The PDK used here is IHP SG13G2 with a modified .lib file: the timing, capacitance and power values were changed, while the .lef, .gds and wire RC files are unchanged. All results below are for the modified .lib, and differ from what the original PDK gives.

$ cat src/rtl/berger_scrub_ctrl.sv
// rtl/berger_scrub_ctrl.sv - Berger memory scrub sequencer and error logger
// Walks every address, logs failing words, and passes host writes through with priority.
module berger_scrub_ctrl #(
  parameter int ADDR_W = 4,
  parameter int DATA_W = 8,
  parameter int RD_LAT = 1
) (
  input  logic                 clk,
  input  logic                 rst,
  input  logic                 start,
  input  logic                 host_wr_en,
  input  logic [ADDR_W-1:0]    host_addr,
  input  logic [DATA_W-1:0]    host_data,
  output logic                 mem_wr_en,
  output logic [ADDR_W-1:0]    mem_addr,
  output logic [DATA_W-1:0]    mem_data,
  input  logic [DATA_W-1:0]    mem_rd_data,
  input  logic                 mem_err,
  output logic                 busy,
  output logic                 done,
  output logic [ADDR_W:0]      err_count,
  output logic [2**ADDR_W-1:0] err_map,
  output logic [ADDR_W-1:0]    first_err_addr,
  output logic                 first_err_valid
);

  localparam logic [ADDR_W-1:0] LAST_ADDR = {ADDR_W{1'b1}};

  typedef enum logic [1:0] {
    IDLE  = 2'd0,
    SCAN  = 2'd1,
    DRAIN = 2'd2,
    DONE  = 2'd3
  } state_t;

  state_t              state;
  state_t              next_state;
  logic [ADDR_W-1:0]   scan_cnt;
  logic [3:0]          drain_cnt;
  logic                drain_last;
  logic                issue;
  logic                scan_entry;
  logic                cap_valid;
  logic [ADDR_W-1:0]   cap_addr;

  // Read data only feeds the host read path outside this block.
  logic unused_rd_data;
  assign unused_rd_data = ^mem_rd_data;

  // A host write steals the memory port, so the scan issues nothing that cycle.
  assign issue      = (state == SCAN) && !host_wr_en;
  assign scan_entry = (state == IDLE) && (next_state == SCAN);
  assign drain_last = (drain_cnt == 4'(RD_LAT - 1));

  always_comb begin
    next_state = state;
    case (state)
      IDLE:    if (start) next_state = SCAN;
      SCAN:    if (issue && (scan_cnt == LAST_ADDR))
                 next_state = (RD_LAT == 0) ? DONE : DRAIN;
      DRAIN:   if (drain_last) next_state = DONE;
      DONE:    next_state = IDLE;
      default: next_state = IDLE;
    endcase
  end

  always_comb begin
    mem_wr_en = host_wr_en;
    mem_data  = host_data;
    mem_addr  = host_addr;
    if (!host_wr_en && (state == SCAN)) mem_addr = scan_cnt;
  end

  generate
    if (RD_LAT == 0) begin : g_lat0
      assign cap_valid = issue;
      assign cap_addr  = scan_cnt;
    end else begin : g_pipe
      logic [RD_LAT-1:0] pipe_valid;
      logic [ADDR_W-1:0] pipe_addr [RD_LAT];

      always_ff @(posedge clk or posedge rst) begin
        if (rst) begin
          for (int i = 0; i < RD_LAT; i++) begin
            pipe_valid[i] <= 1'b0;
            pipe_addr[i]  <= '0;
          end
        end else begin
          pipe_valid[0] <= issue;
          pipe_addr[0]  <= scan_cnt;
          for (int i = 1; i < RD_LAT; i++) begin
            pipe_valid[i] <= pipe_valid[i-1];
            pipe_addr[i]  <= pipe_addr[i-1];
          end
        end
      end

      assign cap_valid = pipe_valid[RD_LAT-1];
      assign cap_addr  = pipe_addr[RD_LAT-1];
    end
  endgenerate

  always_ff @(posedge clk or posedge rst) begin
    if (rst) begin
      state     <= IDLE;
      scan_cnt  <= '0;
      drain_cnt <= '0;
      busy      <= 1'b0;
      done      <= 1'b0;
    end else begin
      state <= next_state;
      busy  <= (next_state == SCAN) || (next_state == DRAIN);
      done  <= (next_state == DONE);
      if (scan_entry)
        scan_cnt <= '0;
      else if (issue)
        scan_cnt <= scan_cnt + 1'b1;
      if (state == DRAIN)
        drain_cnt <= drain_cnt + 1'b1;
      else
        drain_cnt <= '0;
    end
  end

  always_ff @(posedge clk or posedge rst) begin
    if (rst) begin
      err_count       <= '0;
      err_map         <= '0;
      first_err_addr  <= '0;
      first_err_valid <= 1'b0;
    end else if (scan_entry) begin
      err_count       <= '0;
      err_map         <= '0;
      first_err_addr  <= '0;
      first_err_valid <= 1'b0;
    end else if (cap_valid && mem_err) begin
      err_map[cap_addr] <= 1'b1;
      err_count         <= err_count + 1'b1;
      if (!first_err_valid) begin
        first_err_addr  <= cap_addr;
        first_err_valid <= 1'b1;
      end
    end
  end

endmodule
$ cat config.mk
export PLATFORM = ihp-sg13g2
export DESIGN_NAME = berger_scrub_ctrl
export DESIGN_NICKNAME = d
export VERILOG_FILES = /design/src/rtl/berger_scrub_ctrl.sv
export SDC_FILE = /design/constraint.sdc
export NUM_CORES = 1
export LEC_CHECK = 0
export BUFFER_PORTS_ARGS = -buffer_cell sg13g2_buf_2
export CAP_MARGIN = 5
export CORE_MARGIN = 25
export CORE_UTILIZATION = 32
export CTS_CLUSTER_DIAMETER = 100
export CTS_CLUSTER_SIZE = 7
export DETAILED_ROUTE_END_ITERATION = 8
export LIB_FILES = /design/modified/sg13g2_stdcell_typ_1p20V_25C.lib
export PLACE_DENSITY_LB_ADDON = 0.05
export SYNTH_ARGS = -nofsm -noshare
export SYNTH_HDL_FRONTEND = slang
export SYNTH_SLANG_ARGS = --single-unit
export TNS_END_PERCENT = 30
$ cat constraint.sdc
create_clock -name clk -period 1.75 [get_ports clk]
set_clock_uncertainty 0.2 [all_clocks]
set_input_delay 0.2625 -clock clk [delete_from_list [all_inputs] [get_ports clk]]
set_output_delay 0.2625 -clock clk [all_outputs]
set_load 0.03 [all_outputs]
$ cat ihp-sg13g2_excerpts/config.mk
# Some lines of ihp-sg13g2/config.mk
# The design's config.mk overrides what is set with ?=.
export DONT_USE_CELLS += \
sg13g2_lgcp_1 \
sg13g2_sighold \
sg13g2_slgcp_1 \
sg13g2_dfrbp_2
export IO_PLACER_V ?= Metal2
export IO_PLACER_H ?= Metal3
export CORE_MARGIN ?= 17.5
export PLACE_DENSITY ?= 0.65
export MIN_ROUTING_LAYER    ?= Metal2
export MAX_ROUTING_LAYER    ?= Metal5
$ cat ihp-sg13g2_excerpts/tech.lef
# Some lines of ihp-sg13g2/lef/sg13g2_tech.lef
LAYER Metal2
  TYPE ROUTING ;
  DIRECTION VERTICAL ;
  PITCH 0.48 ;
  WIDTH 0.20 ;
END Metal2
LAYER Metal3
  TYPE ROUTING ;
  DIRECTION HORIZONTAL ;
  PITCH 0.42 ;
  WIDTH 0.20 ;
END Metal3
LAYER Metal4
  TYPE ROUTING ;
  DIRECTION VERTICAL ;
  PITCH 0.48 ;
  WIDTH 0.20 ;
END Metal4
LAYER Metal5
  TYPE ROUTING ;
  DIRECTION HORIZONTAL ;
  PITCH 0.42 ;
  WIDTH 0.20 ;
END Metal5
# Some lines of ihp-sg13g2/lef/sg13g2_stdcell.lef
SITE CoreSite
  CLASS CORE ;
  SIZE 0.48 BY 3.78 ;
END CoreSite
$ cat ihp-sg13g2_excerpts/setRC.tcl
# Some lines of ihp-sg13g2/setRC.tcl
# kohm/um and pF/um, for estimates until the routed wires are extracted.
set_layer_rc -layer Metal2 -resistance 2.53519E-03 -capacitance 1.69121E-04
set_layer_rc -layer Metal3 -resistance 1.54329E-03 -capacitance 1.82832E-04
set_layer_rc -layer Metal4 -resistance 6.31424E-04 -capacitance 1.66454E-04
set_layer_rc -layer Metal5 -resistance 6.84051E-04 -capacitance 8.57431E-05
set_wire_rc -signal -resistance 2.07259E-03 -capacitance 1.73072E-04
set_wire_rc -clock -resistance 2.48603E-03 -capacitance 1.44812E-04
$ cat ihp-sg13g2_excerpts/modified/cells.lib
/* Modified .lib (not the original IHP SG13G2 values) */
/* An excerpt, not the whole library; the values are the modified ones that the flow read. Cells:
   for some kinds of gate, the type with the most total area after synthesis of the first run. It
   also covers part of the worst setup path after synthesis of the first run. Delay tables are given
   for some arcs of that path, cut to the rows and columns near its slews and loads. Where several
   tables fit an arc's edges, the slowest sets its delay; tables that set no delay on this path are
   left out. Further tables are examples, with their first few index points only. Everything else is
   left out. */
/* /design/modified/sg13g2_stdcell_typ_1p20V_25C.lib (modified) */
library (sg13g2_stdcell_typ_1p20V_25C) {
  delay_model : table_lookup;
  capacitive_load_unit (1,pf);
  leakage_power_unit : "1pW";
  time_unit : "1ns";
  voltage_unit : "1V";
  nom_voltage : 1.2;
  power_lut_template (POWER_7x7ds1) {
    variable_1 : input_transition_time;
    variable_2 : total_output_net_capacitance;
  }
  lu_table_template (TIMING_DELAY_7x7ds1) {
    variable_1 : input_net_transition;
    variable_2 : total_output_net_capacitance;
  }
  power_lut_template (passive_POWER_7x1ds1) {
    variable_1 : input_transition_time;
  }
  cell (sg13g2_a21oi_1) {
    area : 9.072;
    cell_leakage_power : 67.5414;
    pin (Y) {
      direction : "output";
      function : "!((A1*A2)+B1)";
      max_capacitance : 0.3;
      timing () {
        related_pin : "A1";
        timing_sense : negative_unate;
        timing_type : combinational;
        cell_rise (TIMING_DELAY_7x7ds1) {
          index_1 ("0.0186, 0.0966");
          index_2 ("0.001, 0.0234, 0.039");
          values ( \
            "0.0591069, 0.225166, 0.338607", \
            "0.0915362, 0.266064, 0.38004" \
          );
        }
      }
      internal_power () {
        related_pin : "B1";
        rise_power (POWER_7x7ds1) {
          index_1 ("0.0186, 0.0966, 0.174");
          index_2 ("0.001, 0.0234");
          values ( \
            "0.0025355, 0.00304138", \
            "0.00246829, 0.00276001", \
            "0.0026424, 0.00267346" \
          );
        }
      }
    }
    pin (A1) {
      direction : "input";
      capacitance : 0.00232072;
    }
    pin (A2) {
      direction : "input";
      capacitance : 0.00234811;
    }
    pin (B1) {
      direction : "input";
      capacitance : 0.00221628;
    }
  }
  cell (sg13g2_and2_1) {
    area : 9.072;
    cell_leakage_power : 90.8226;
    pin (X) {
      direction : "output";
      function : "(A*B)";
      max_capacitance : 0.3;
      timing () {
        related_pin : "A";
        timing_sense : positive_unate;
        timing_type : combinational;
        cell_rise (TIMING_DELAY_7x7ds1) {
          index_1 ("0.0186, 0.0966, 0.174");
          index_2 ("0.001, 0.0234, 0.039");
          values ( \
            "0.0848608, 0.172905, 0.228845", \
            "0.126064, 0.215354, 0.271196", \
            "0.153102, 0.24345, 0.299581" \
          );
        }
      }
    }
    pin (A) {
      direction : "input";
      capacitance : 0.00294937;
    }
    pin (B) {
      direction : "input";
      capacitance : 0.0029419;
    }
  }
  cell (sg13g2_buf_8) {
    area : 23.5872;
    cell_leakage_power : 491.81;
    pin (X) {
      direction : "output";
      function : "A";
      max_capacitance : 2.4;
      timing () {
        related_pin : "A";
        timing_sense : positive_unate;
        timing_type : combinational;
        cell_rise (TIMING_DELAY_7x7ds1) {
          index_1 ("0.0186, 0.0966, 0.174");
          index_2 ("0.001, 0.1872");
          values ( \
            "0.0899513, 0.207225", \
            "0.150822, 0.269989", \
            "0.190424, 0.312752" \
          );
        }
      }
    }
    pin (A) {
      direction : "input";
      capacitance : 0.00959367;
    }
  }
  cell (sg13g2_dfrbpq_1) {
    area : 48.9888;
    cell_leakage_power : 433.939;
    pin (Q) {
      direction : "output";
      function : "IQ";
      max_capacitance : 0.3;
      timing () {
        related_pin : "CLK";
        timing_sense : non_unate;
        timing_type : rising_edge;
        cell_fall (TIMING_DELAY_7x7ds1) {
          index_1 ("0.0186, 0.0966, 0.174");
          index_2 ("0.001, 0.0234");
          values ( \
            "0.171256, 0.232121", \
            "0.213002, 0.274007", \
            "0.241066, 0.302039" \
          );
        }
      }
    }
    pin (CLK) {
      direction : "input";
      capacitance : 0.00321283;
      internal_power () {
        rise_power (passive_POWER_7x1ds1) {
          index_1 ("0.0186, 0.0966, 0.174");
          values ( \
            "0.0153551, 0.0148181, 0.0148548" \
          );
        }
      }
    }
    pin (D) {
      direction : "input";
      capacitance : 0.00164676;
    }
    pin (RESET_B) {
      direction : "input";
      capacitance : 0.00590053;
    }
    ff (IQ,IQN) {
      clear : "RESET_B'";
      clocked_on : "CLK";
      next_state : "D";
    }
  }
  cell (sg13g2_inv_1) {
    area : 5.4432;
    cell_leakage_power : 51.6626;
    pin (Y) {
      direction : "output";
      function : "!(A)";
      max_capacitance : 0.3;
      timing () {
        related_pin : "A";
        timing_sense : negative_unate;
        timing_type : combinational;
        cell_rise (TIMING_DELAY_7x7ds1) {
          index_1 ("0.0186, 0.0966");
          index_2 ("0.001, 0.0234, 0.039");
          values ( \
            "0.0285849, 0.118007, 0.17811", \
            "0.0553684, 0.177057, 0.239555" \
          );
        }
      }
    }
    pin (A) {
      direction : "input";
      capacitance : 0.00223661;
    }
  }
  cell (sg13g2_mux2_1) {
    area : 18.144;
    cell_leakage_power : 157.657;
    pin (X) {
      direction : "output";
      function : "(!S*A0)+(S*A1)";
      max_capacitance : 0.3;
      timing () {
        related_pin : "S";
        timing_sense : negative_unate;
        timing_type : combinational;
        when : "(A0 * !A1)";
        cell_fall (TIMING_DELAY_7x7ds1) {
          index_1 ("0.0966, 0.174, 0.3294");
          index_2 ("0.0234, 0.039");
          values ( \
            "0.271317, 0.31264", \
            "0.295434, 0.336928", \
            "0.33033, 0.37171" \
          );
        }
      }
      internal_power () {
        related_pin : "S";
        rise_power (POWER_7x7ds1) {
          index_1 ("0.0186, 0.0966");
          index_2 ("0.001, 0.0234");
          values ( \
            "0.011346, 0.0118217", \
            "0.0112318, 0.0116834" \
          );
        }
      }
    }
    pin (A0) {
      direction : "input";
      capacitance : 0.00244688;
    }
    pin (A1) {
      direction : "input";
      capacitance : 0.00253846;
    }
    pin (S) {
      direction : "input";
      capacitance : 0.00444427;
    }
  }
  cell (sg13g2_nand2b_2) {
    area : 14.5152;
    pin (Y) {
      direction : "output";
      function : "!(!A_N*B)";
      max_capacitance : 0.6;
      timing () {
        related_pin : "A_N";
        timing_sense : positive_unate;
        timing_type : combinational;
        cell_fall (TIMING_DELAY_7x7ds1) {
          index_1 ("0.0186, 0.0966");
          index_2 ("0.001, 0.0468");
          values ( \
            "0.112004, 0.25035", \
            "0.162775, 0.301419" \
          );
        }
      }
    }
    pin (A_N) {
      direction : "input";
      capacitance : 0.00193572;
    }
    pin (B) {
      direction : "input";
      capacitance : 0.00494178;
    }
  }
  cell (sg13g2_nand3_1) {
    area : 9.072;
    cell_leakage_power : 92.4159;
    pin (Y) {
      direction : "output";
      function : "!(A*B*C)";
      max_capacitance : 0.3;
    }
    pin (A) {
      direction : "input";
      capacitance : 0.0025342;
    }
    pin (B) {
      direction : "input";
      capacitance : 0.00264835;
    }
    pin (C) {
      direction : "input";
      capacitance : 0.00262167;
    }
  }
  cell (sg13g2_nor2_1) {
    area : 7.2576;
    cell_leakage_power : 66.3388;
    pin (Y) {
      direction : "output";
      function : "!(A+B)";
      max_capacitance : 0.3;
    }
    pin (A) {
      direction : "input";
      capacitance : 0.00261498;
    }
    pin (B) {
      direction : "input";
      capacitance : 0.00251039;
    }
  }
  cell (sg13g2_nor2_2) {
    area : 10.8864;
    pin (Y) {
      direction : "output";
      function : "!(A+B)";
      max_capacitance : 0.3;
      timing () {
        related_pin : "B";
        timing_sense : negative_unate;
        timing_type : combinational;
        cell_rise (TIMING_DELAY_7x7ds1) {
          index_1 ("0.0186, 0.0966");
          index_2 ("0.001, 0.0234");
          values ( \
            "0.0400686, 0.128119", \
            "0.0665445, 0.171882" \
          );
        }
      }
    }
    pin (A) {
      direction : "input";
      capacitance : 0.00499086;
    }
    pin (B) {
      direction : "input";
      capacitance : 0.00481972;
    }
  }
  cell (sg13g2_o21ai_1) {
    area : 9.072;
    cell_leakage_power : 111.443;
    pin (Y) {
      direction : "output";
      function : "!((A1+A2)*B1)";
      max_capacitance : 0.3;
      timing () {
        related_pin : "A1";
        timing_sense : negative_unate;
        timing_type : combinational;
        cell_rise (TIMING_DELAY_7x7ds1) {
          index_1 ("0.0186, 0.0966");
          index_2 ("0.001, 0.0234, 0.039");
          values ( \
            "0.0882308, 0.295188, 0.436899", \
            "0.12586, 0.337962, 0.480047" \
          );
        }
      }
    }
    pin (A1) {
      direction : "input";
      capacitance : 0.00266352;
    }
    pin (A2) {
      direction : "input";
      capacitance : 0.00263907;
    }
    pin (B1) {
      direction : "input";
      capacitance : 0.00253561;
    }
  }
  cell (sg13g2_or3_1) {
    area : 12.7008;
    cell_leakage_power : 89.0038;
    pin (X) {
      direction : "output";
      function : "(A+B+C)";
      max_capacitance : 0.3;
      timing () {
        related_pin : "A";
        timing_sense : positive_unate;
        timing_type : combinational;
        cell_rise (TIMING_DELAY_7x7ds1) {
          index_1 ("0.0186, 0.0966, 0.174");
          index_2 ("0.001, 0.0234");
          values ( \
            "0.0645564, 0.132197", \
            "0.105442, 0.173477", \
            "0.133239, 0.202366" \
          );
        }
      }
    }
    pin (A) {
      direction : "input";
      capacitance : 0.0022051;
    }
    pin (B) {
      direction : "input";
      capacitance : 0.00214849;
    }
    pin (C) {
      direction : "input";
      capacitance : 0.00204262;
    }
  }
  cell (sg13g2_xnor2_1) {
    area : 14.5152;
    cell_leakage_power : 222.034;
    pin (Y) {
      direction : "output";
      function : "!(A^B)";
      max_capacitance : 0.3;
      timing () {
        related_pin : "A";
        timing_sense : non_unate;
        timing_type : combinational;
        cell_rise (TIMING_DELAY_7x7ds1) {
          index_1 ("0.0186, 0.0966");
          index_2 ("0.001, 0.0234");
          values ( \
            "0.0663632, 0.227426", \
            "0.0999641, 0.266671" \
          );
        }
      }
    }
    pin (A) {
      direction : "input";
      capacitance : 0.00550935;
    }
    pin (B) {
      direction : "input";
      capacitance : 0.00498654;
    }
  }
}
(results with the modified .lib)
; ---- After elaboration in Yosys (flattened, before gate mapping)
; Cells that the tools add are included.
[totals]
memories = 0
word_cells = 56
romBits = 0
input_bits = 25
ramBits = 0
latchBits = 0
reg_bits = 43
output_inout_bits = 41
[classes]
bitwise_logic = 1
reduce_logical = 12
order_cmp = 2
n_shift = 0
n_eq_ne = 8
n_addsub = 3
n_mul = 0
div_mod_pow = 0
muxes = 19
[op_table]
columns = operator, count
row1 = $mux 16, 2
row2 = $mux 4, 7
row3 = $or 16x16->16, 1
row4 = $mux 5, 2
row5 = $add 4x1->4 const B, 2
row6 = $eq 2x2->1 const B, 4
row7 = $pmux 2 s4, 1
row8 = $mux 2, 3
row9 = $add 5x1->5 const B, 1
row10 = $logic_and 1x1->1, 5
row11 = $lt 4x5->1 const B, 1
row12 = $demux 1 s4, 1
row13 = $eq 2x1->1 const B, 2
row14 = $eq 4x4->1 const B, 1
row15 = $ge 4x1->1 const B, 1
row16 = $logic_not 4->1, 1
row17 = $reduce_bool 2->1, 2
row18 = $mux 1, 3
row19 = $logic_not 2->1, 1
row20 = $ne 2x1->1 const B, 1
row21 = $reduce_and 2->1, 1
row22 = $logic_not 1->1, 1
row23 = $logic_or 1x1->1, 1

; ---- Depth between registers and ports, before layout
; Gate-level depths: netlist of the first run.
[depth]
word_depth = 9
mapped_depth = 5
depth_no_buf = 3

; ---- Least setup slack after synthesis of the first run
; Ideal clock, no wire load.
[synth_path]
kind = register -> output
startpoint = reg state[1]
endpoint = out mem_addr[0]
path_buffers = 0
stages_incl_launch_ff = 4
setup_slack_ns = 0.441
t_arrival_ns = 0.846
t_required_ns = 1.287
path_cell_list = dfrbpq_1 -> nand2b_2 -> nor2_2 -> mux2_1
[synth_between]
elab_chain_cells = 3
[synth_rtl]
columns = item, line_no
row1 = start: declaration, 36  ; state_t state;
row2 = start signal: assignment, 111  ; state <= next_state;
row3 = $eq 2x1->1, -
row4 = $logic_and 1x1->1, -
row5 = named net issue, 41  ; logic issue;
row6 = $mux 4, 71  ; if (!host_wr_en && (state == SCAN)) mem_addr = scan_cnt;
row7 = end: declaration, 15  ; output logic [ADDR_W-1:0] mem_addr,
; The timed path passes the listed nets, and every way through them passes these cells.

; ---- Worst setup path in the final report of the first run
[layout_path]
startpoint = reg state[1]
endpoint = out mem_addr[1]
; The elaborated chain is that of the path after synthesis.

; ---- Cells and area after synthesis of the first run, for the excerpt's cell types
[synth_cell_usage]
columns = cell, count, area_um2
row1 = dfrbpq_1, 43, 2106.5
row2 = a21oi_1, 24, 217.7
row3 = mux2_1, 10, 181.4
row4 = nand3_1, 13, 117.9
row5 = nor2_1, 14, 101.6
row6 = inv_1, 17, 92.5
row7 = buf_8, 3, 70.8
row8 = and2_1, 6, 54.4
row9 = or3_1, 4, 50.8
row10 = o21ai_1, 5, 45.4
row11 = xnor2_1, 3, 43.5
row12 = nand2b_2, 2, 29.0
row13 = nor2_2, 2, 21.8
row14 = types not in the excerpt (14), 35, 364.7
row15 = all cells, 181, 3498.2

; ---- Cell delays on the worst setup path before layout of the first run
; Ideal clock, no wire load.
[synth_path_start]
kind = register -> output
launch_clk_at_ns = 0.0000
[synth_path_arcs]
columns = cell, arc, edges, input_slew_ns, load_cap_pF, arc_delay_ns
row1 = dfrbpq_1, CLK to Q, rise to fall, 0.0000, 0.0162, 0.2026
row2 = nand2b_2, A_N to Y, fall to fall, 0.0645, 0.0168, 0.1898
row3 = nor2_2, B to Y, fall to rise, 0.0937, 0.0196, 0.1524
row4 = mux2_1, S to X, rise to fall, 0.1366, 0.0300, 0.3013
[synth_path_end]
t_arrival_ns = 0.8460
t_required_ns = 1.2875
setup_slack_ns = 0.4415

(results with the modified .lib)
==> results of run 1 <==
-- final timing paths --
kind	end	slack, ns	cells after the start
worst max-delay path	mem_addr[1]	-0.08	4
worst min-delay path	scan_cnt[0]$_DFFE_PP0P_	0.03	3
worst min register to register	cap_addr[3]$_DFF_PP0_	0.08	0
min in group asynchronous	first_err_addr[2]$_DFFE_PP0P_	0.12	3
max in group asynchronous	drain_cnt[1]$_DFF_PP0_	0.87	3
worst max register to register	err_map[14]$_DFFE_PP0P_	0.17	5
-- cell families (layout without fill, tap and decap cells) --
logic type             count (synthesis)  count (layout)  synth area share [%]
AND/OR/NAND/NOR                       63              63                  17.6
flip-flops                            43              43                  60.2
buffers and inverters                 30              91                  6.95
AO/OA/AOI/OAI                         29              29                  7.52
multiplexers                          10              10                  5.19
XOR/XNOR                               6               6                  2.49
-- Yosys cell counts (2+ instances only) --
cell	number	area share, %
nor2_1	14	2.9
nand2_1	3	0.62
xnor2_1	3	1.2
or3_1	4	1.5
inv_1	17	2.6
o21ai_1	5	1.3
nor2b_1	4	1.0
nor2_2	2	0.62
a21oi_1	24	6.2
dfrbpq_1	43	60
nand3b_1	2	0.73
buf_1	9	1.9
nand2b_2	2	0.83
mux2_1	10	5.2
xor2_1	3	1.2
buf_8	3	2.0
nand4_1	5	1.6
and2_1	6	1.6
nand3_1	13	3.4
nor2b_2	2	0.73
-- sequential cells by signal, indices dropped and copies added (netlist names) --
name,cells
err_map,16
err_count,5
cap_addr,4
drain_cnt,4
first_err_addr,4
scan_cnt,4
state,2
busy,1
cap_valid,1
done,1
first_err_valid,1
-- metrics by stage --
| stage | cell area (um^2) | power (W) | TNS [ns] | util [%] |
|---|---|---|---|---|
| global placement | 3860 | 0.00370 | 0 | 36.5 |
| detailed placement | 3860 | 0.00372 | 0 | 36.5 |
| CTS | 4120 | 0.00427 | -0.474 | 38.9 |
| floorplan | 3500 | 0.00334 | 0 | - |
| finish | 4130 | 0.00422 | -0.277 | 39.0 |
| global route | 4130 | 0.00442 | -0.718 | 39.0 |
-- routing by layer --
metal   track usage [%]  vias to the layer above
Metal1                -                      755
Metal2             10.9                      596
Metal3             5.76                       11
Metal4           0.0191                        0
Metal5                0                        -
-- worst max-delay path, cell delays in order, from the launching register on --
cell and delay, ns:
dfrbpq_2 0.23, nand2b_2 0.14, nor2_2 0.17, mux2_1 0.26
buf_8 0.16
-- repair_timing --
action / CTS / global route
resized for setup: 6 / 2
hold buffers: 2 / 0
endpoints found under the hold margin: 2 / 0
pin swaps: 1 / 1
endpoints found under the setup margin: 4 / 5
setup buffers: 2 / 1
-- cell type report --
cell class	instances	area share [%]
multi-input cells	108	27.8
flip-flops and latches	43	51.1
repair buffers	60	14.5
clock buffers	14	4.26
inverters	17	2.29
-- report_power, final --
part           switching [W]  internal, W  total [W]
Sequential          0.000163      0.00248    0.00264
Clock               0.000242     0.000295   0.000537
Combinational       0.000561     0.000481    0.00104
Total               0.000967      0.00325    0.00422
==> impl_metrics.yaml, run 1 <==
status:
  outcome: "finished with violations"
  violations: "negative setup slack"
logic_synthesis:
  syn_nets: 206
  synth_ff_type: "dfrbpq_1"
  avgSynthCellArea_um2: 19.3
  synth_cell_types: 27
  syn-cell-area_um2: 3500
  synthCells: 181
  synth_seq_cells: 43
  ys_seq_area_share_pct: 60.2
  ys_warn_count: 1
global_routing:
  grt_antenna_before_repair: 0
  grt_first_pass_wirelength_mm: 10.4
  grt_pass1_vias: 1513
  gr-total-overflow: 0
  grt_max_degree: 9
  grt.total_usage_pct: 4.03
floorplan:
  rows: 27
  boundaryPins: 66
  nWellTaps: 0
  die_area_um2: 23900
  initial_core_util_pct: 33.1
  core_um2: 10600
  die_y_um: 155
  fp.dieW_um: 155
drt:
  drt_wl_total_mm: 6.72
  metal3_length_mm: 2.63
  num_vias: 1362
  postRouteAntennaNets: 0
  route.detailed.drc: 0
  topRoutingLayerUsed: "Metal4"
  wl_per_cell_um: 27.7
  drtIter0Drc: 62
  via_per_inst: 5.63
  drt-pass1-iter-count: 4
  wl_metal2_mm: 4.03
  wl_metal4_um: 47
final_layout:
  nFillCells: 696
  final_cells: 242
  layout_commonest_cell: "buf_2"
  num_antenna_cells: 0
  multiInputGateArea_um2: 1150
  layout_common_cells: "buf_2, dfrbpq_1, a21oi_1"
  syn_to_final_growth_pct: 18.0
  drive_gt1_share_pct: 29.8
  nNetsFinal: 264
  seqCellArea_um2: 2110
clock_network:
  clock_sinks: 43
  clkTransAtPathRegs_ns: 0.08
  root_buffer: "buf_4"
  numCtsBuffers: 9
  cts_tree: "built"
  clock_latency_ns: 0.41
  h-tree-depth: 3
  clock_path_buffers: 2
job:
  maxCapViolCount: 0
critical_path:
  cp-start-kind: "flip-flop"
  arrival_ns: 1.37
  end_kind: "output pin"
  crit_type: "flip-flop to output pin"
  cp-startpoint: "state[1]$_DFF_PP0_"
  r2r-start: "state[1]$_DFF_PP0_"
  worstPathMaxFanout: 5
  required_ns: 1.29
sta:
  max_freq_mhz: 545
  final-hold-violation-count: 0
  rsz0062_at_grt: "yes"
  maxSlewHeadroom_pct: 84.2
  tightestPinTransition_ns: 0.395
  layout_setup_ws_ns: -0.0849
  hold_ws_ns: 0.0298
  drv_fanout: 0
  min_period_over_period_pct: 105
  finalSetupViolCount: 4
  drv_slew: 0
  finalCriticalPeriod_ns: 1.83
min_path:
  min-delay-start: "host_wr_en"
  hold_class: "primary input to flip-flop"
place:
  place_congestion: 0.516
  dp_hpwl_mm: 5.24
  dp.cells: 223
  io_buffers: 41
  post-place-ws_ns: 0.259
power:
  power_density_nw_per_um2: 1020
  peakVddDrop_mv: 7.84
  p_leak_nw: 257
No activity file was read; power rests on OpenSTA's default activity.
==> run 2: changes to the inputs <==
--- a/config.mk
+++ b/config.mk
@@ -5,6 +5,7 @@
 export SDC_FILE = /design/constraint.sdc
 export NUM_CORES = 1
 export LEC_CHECK = 0
+export ABC_AREA = 1
 export BUFFER_PORTS_ARGS = -buffer_cell sg13g2_buf_2
 export CAP_MARGIN = 5
 export CORE_MARGIN = 25
(results with the modified .lib)
==> impl_metrics.yaml, run 2 <==
status:
  outcome: "finished with violations"
  violations: "negative setup slack"
place:
  place_congestion: 0.483
  placed_cell_area_um2: 3740
  dp_hpwl_mm: 5.21
  io_buffers: 41
global_routing:
  grt.total_usage_pct: 4.12
  grt_max_degree: 9
  grt_first_pass_wirelength_mm: 10.4
  grt_antenna_before_repair: 0
  grt_pass1_vias: 1573
  gr-total-overflow: 0
drt:
  postRouteAntennaNets: 0
  route.detailed.drc: 0
  drt_wl_total_mm: 6.71
  metal3_length_mm: 2.87
  via_per_inst: 5.66
  drt-pass1-iter-count: 4
  wl_per_cell_um: 26.0
  wl_metal2_mm: 3.81
  num_vias: 1461
  wl_metal4_um: 29
  drtIter0Drc: 58
final_layout:
  layout_common_cells: "buf_2, dfrbpq_1, nor2_1"
  syn_to_final_growth_pct: 19.9
  drive_gt1_share_pct: 27.9
  top_regs: "err_map (16), err_count (5)"
  final_cell_area_um2: 4010
  num_antenna_cells: 0
  nNetsFinal: 280
  layout_commonest_cell: "buf_2"
  final_core_util_pct: 40.2
  largest_reg_flops: 16
  largest-register: "err_map"
critical_path:
  rrSetupSlack_ns: 0.15
  worstPathMaxFanout: 7
  crit_type: "flip-flop to output pin"
  required_ns: 1.29
  r2r-start: "state[0]$_DFF_PP0_"
  end_kind: "output pin"
  reg2regPathDepth: 8
  cp-start-kind: "flip-flop"
  r2r_end: "scan_cnt[2]$_DFFE_PP0P_"
  arrival_ns: 1.51
clock_network:
  clock_path_buffers: 2
  clock_latency_ns: 0.43
  clock_sinks: 43
  root_buffer: "buf_4"
  cts_tree: "built"
  numCtsBuffers: 9
  clkTransAtPathRegs_ns: 0.08
  h-tree-depth: 3
floorplan:
  die_y_um: 152
  initial_core_util_pct: 33.6
  boundaryPins: 66
  core_um2: 9950
  die_area_um2: 23200
  nWellTaps: 0
  rows: 26
  fp.dieW_um: 152
min_path:
  hold_class: "primary input to asynchronous set/reset pin"
power:
  peakVddDrop_mv: 9.09
  power_density_nw_per_um2: 1050
  swShare_pct: 23.5
  pwr-share-comb_pct: 24.2
  internal-power_w: 0.00322
  p_leak_nw: 239
  clkPwrFrac_pct: 12.8
  switchingPower_w: 0.000989
  pwr-share-seq_pct: 63.0
logic_synthesis:
  synth_top_area_share_pct: 63.1
  synth_most_common_cell: "dfrbpq_1"
  synth_ff_type: "dfrbpq_1"
  syn-cell-area_um2: 3340
  netlist_top_cells_area: "dfrbpq_1, nor2_1, a21oi_1"
  synth_seq_cells: 43
  yosys.area.top_type: "dfrbpq_1"
  ys_seq_area_share_pct: 63.1
  ys_warn_count: 1
  avgSynthCellArea_um2: 17.0
  syn_nets: 222
  synthCells: 197
  synth_cell_types: 20
  ys_top_cells_by_count: "dfrbpq_1, nor2_1, inv_1"
sta:
  max_freq_mhz: 508
  rsz0062_at_grt: "yes"
  tightestPinTransition_ns: 0.345
  min_period_over_period_pct: 113
  drv_fanout: 0
  final-hold-violation-count: 0
  drv_slew: 0
  layout_setup_ws_ns: -0.220
  finalCriticalPeriod_ns: 1.97
  maxSlewHeadroom_pct: 86.2
  finalSetupViolCount: 4
job:
  maxCapViolCount: 0
-- run 2: worst max-delay path by stage --
| stage | start | endpoint | slack (ns) | depth (start not counted) |
|---|---|---|---|---|
| detailed placement | host_wr_en | mem_addr[2] | 0.1 | 5 |
| CTS | state[0]$_DFF_PP0_ | mem_addr[2] | -0.22 | 5 |
| finish | state[0]$_DFF_PP0_ | mem_addr[1] | -0.22 | 5 |
| global route | state[0]$_DFF_PP0_ | mem_addr[1] | -0.32 | 5 |
| global placement | host_wr_en | mem_addr[2] | 0.11 | 5 |
| floorplan | host_wr_en | mem_addr[2] | 0.34 | 4 |
-- run 2: what timing repair did --
| item | in CTS | in global routing |
|---|---|---|
| pin swaps | 0 | 2 |
| hold endpoints to repair | 1 | 0 |
| resized for setup | 2 | 7 |
| setup endpoints to repair | 4 | 6 |
| hold buffers | 1 | 0 |
| setup buffers | 0 | 4 |
-- run 2: routing by layer --
metal	vias to the layer above	track usage, %	part of all wire, %
Metal5	-	0	0
Metal4	0	0.0772	0.43
Metal1	772	-	-
Metal3	19	6.08	43
Metal2	670	10.9	57
-- run 2: cell type report --
| cell class | count | area [um^2] |
|---|---|---|
| Clock buffer | 14 | 176 |
| Fill cell | 647 | 5950 |
| Inverter | 30 | 176 |
| Multi-Input combinational cell | 111 | 963 |
| Sequential cell | 43 | 2110 |
| Timing Repair Buffer | 60 | 581 |
-- run 2: worst max-delay path, cell delays in order (launching register included) --
cell and delay (ns):
dfrbpq_2 0.23, inv_4 0.04, nor3_2 0.23, buf_1 0.22, mux2_1 0.22, buf_8 0.15
-- run 2: power by group through the flow --
stage | Clock, W | Sequential [W] | Combinational [W]
final | 0.000538 | 0.00266 | 0.00102
after global routing | 0.000601 | 0.00269 | 0.00113
after CTS | 0.000558 | 0.00265 | 0.00101
after detailed placement | 0 | 0.00269 | 0.000998
after global placement | 0 | 0.00269 | 0.000985
after floorplan | 0 | 0.00289 | 0.000391
-- run 2: cell families after synthesis --
group	after synthesis	share of synthesized area, %
muxes	1	0.543
buffers and inverters	43	8.20
and+or+nand+nor	76	19.0
DFF	43	63.1
AOI/OAI and AO/OA	34	9.23
-- run 2: through the flow --
step | setup WS [ns] | hold slack [ns] | setup TNS [ns] | power (W) | std cells
2_1_floorplan | 0.337 | 0.0334 | 0 | 0.00328 | 197
3_3_place_gp | 0.113 | 0.0513 | 0 | 0.00367 | 239
3_5_place_dp | 0.0973 | 0.0530 | 0 | 0.00369 | 239
4_1_cts | -0.223 | 0.0408 | -0.738 | 0.00422 | 254
5_1_grt | -0.323 | 0.0283 | -1.19 | 0.00442 | 258
6_report | -0.220 | 0.0405 | -0.636 | 0.00421 | 258
==> run 3: changes to the inputs <==
==> constraint.sdc (replaced) <==
create_clock -name clk -period 1.75 [get_ports clk]
set_clock_uncertainty 0.2 [all_clocks]
set_input_delay 0.2625 -clock clk [delete_from_list [all_inputs] [get_ports clk]]
set_output_delay 0.2625 -clock clk [all_outputs]
set_load 0.02 [all_outputs]
(results with the modified .lib)
==> impl_metrics.yaml, run 3 (synthesis gave the netlist of run 2 again) <==
status:
  outcome: "finished with violations"
  violations: "negative setup slack"
floorplan:
  fp.dieW_um: 152
  initial_core_util_pct: 33.6
  boundaryPins: 66
  rows: 26
  core_um2: 9950
  die_y_um: 152
  die_area_um2: 23200
  nWellTaps: 0
global_routing:
  gr-total-overflow: 0
  grt_max_degree: 9
  grt_first_pass_wirelength_mm: 9.91
  grt.total_usage_pct: 3.90
  grt_pass1_vias: 1491
  grt_antenna_before_repair: 0
place:
  io_buffers: 41
  place_congestion: 0.488
  dp.cells: 241
  dp_hpwl_mm: 5.00
critical_path:
  arrival_ns: 1.43
  crit_buf_inv: 2
  crit_type: "flip-flop to output pin"
  required_ns: 1.29
  cp_slowest_stage_delay_ns: 0.25
  crit_chain: "inv_2, nor3_2, nand2_1, o21ai_1, buf_2"
  cp-start-kind: "flip-flop"
  crit_family: "simple AND/OR/NAND/NOR gates"
  worstPathMaxFanout: 8
  cp_slowest_cell: "nor3_2"
  end_kind: "output pin"
power:
  p_leak_nw: 239
  peakVddDrop_mv: 6.67
  power_density_nw_per_um2: 1020
final_layout:
  drive_gt1_share_pct: 26.2
  largest-register: "err_map"
  final_cells: 256
  syn_to_final_growth_pct: 18.7
  layout_commonest_cell: "buf_2"
  final_core_util_pct: 39.8
  layout_common_cells: "buf_2, dfrbpq_1, nor2_1"
  num_antenna_cells: 0
  top_regs: "err_map (16), err_count (5)"
  nFillCells: 655
  nNetsFinal: 278
  largest_reg_flops: 16
sta:
  min_period_over_period_pct: 108
  tns_ns: -0.468
  layout_setup_ws_ns: -0.146
  max_freq_mhz: 527
  maxSlewHeadroom_pct: 83.5
  tightestPinTransition_ns: 0.414
  rsz0062_at_grt: "yes"
  finalSetupViolCount: 4
  drv_fanout: 0
  drv_slew: 0
  final-hold-violation-count: 0
  finalCriticalPeriod_ns: 1.90
drt:
  metal3_length_mm: 2.65
  drt-pass1-iter-count: 4
  wl_metal2_mm: 3.53
  wl_per_cell_um: 24.3
  postRouteAntennaNets: 0
  drtIter0Drc: 46
  drt_wl_total_mm: 6.21
  via_per_inst: 5.34
  num_vias: 1367
  wl_metal4_um: 34
  route.detailed.drc: 0
clock_network:
  clock_sinks: 43
  clock_path_buffers: 2
  numCtsBuffers: 9
  h-tree-depth: 3
  clock_latency_ns: 0.42
  root_buffer: "buf_4"
  clkTransAtPathRegs_ns: 0.08
  cts_tree: "built"
job:
  maxCapViolCount: 0
min_path:
  hold_class: "primary input to asynchronous set/reset pin"
## run 3: per-layer routing
metal	vias to the layer above	global-route usage, %	part of all wire, %
Metal1	768	-	-
Metal2	583	9.75	57
Metal3	16	6.19	43
Metal4	0	0.0772	0.55
Metal5	-	0	0
## run 3: area by class of cell
cell class                 instances  area [um^2]  share of cell area, %
clock buffer                      14          176                   4.44
inverter                          30          169                   4.26
multi-input combinational        111          960                   24.2
sequential                        43         2110                   53.2
timing repair buffer              58          552                   13.9
## run 3: what timing repair did
item                                    CTS  global route
cloned                                    0             0
hold endpoints to repair                  1             0
hold buffers                              1             0
resized for setup                         1             0
setup buffers                             0             0
endpoints found under the setup margin    4             5
## run 3: worst paths after layout
check | from | cells after the start | slack (ns) | endpoint
setup / recovery | state[0]$_DFF_PP0_ | 5 | -0.15 | mem_addr[3]
hold / removal | rst | 2 | 0.04 | state[0]$_DFF_PP0_
setup reg to reg | state[0]$_DFF_PP0_ | 7 | 0.27 | scan_cnt[2]$_DFFE_PP0P_
hold reg to reg | scan_cnt[2]$_DFFE_PP0P_ | 0 | 0.07 | cap_addr[2]$_DFF_PP0_
max in group asynchronous | rst | 3 | 0.76 | first_err_addr[0]$_DFFE_PP0P_
min in group clk | host_wr_en | 3 | 0.06 | cap_valid$_DFF_PP0_
## run 3: power by group
group          switching, W  internal [W]
Clock              0.000236      0.000295
Sequential         0.000140       0.00251
Combinational      0.000479      0.000380
## run 3: through the flow
| step | setup WS (ns) | hold WS (ns) | cell area (um^2) | power [W] |
|---|---|---|---|---|
| after floorplan | 0.411 | 0.0334 | 3340 | 0.00318 |
| after global routing | -0.343 | 0.0200 | 3960 | 0.00425 |
| final | -0.146 | 0.0352 | 3960 | 0.00404 |
| after CTS | -0.198 | 0.0274 | 3960 | 0.00410 |
| after global placement | 0.136 | 0.0507 | 3770 | 0.00358 |
| after detailed placement | 0.129 | 0.0525 | 3770 | 0.00359 |
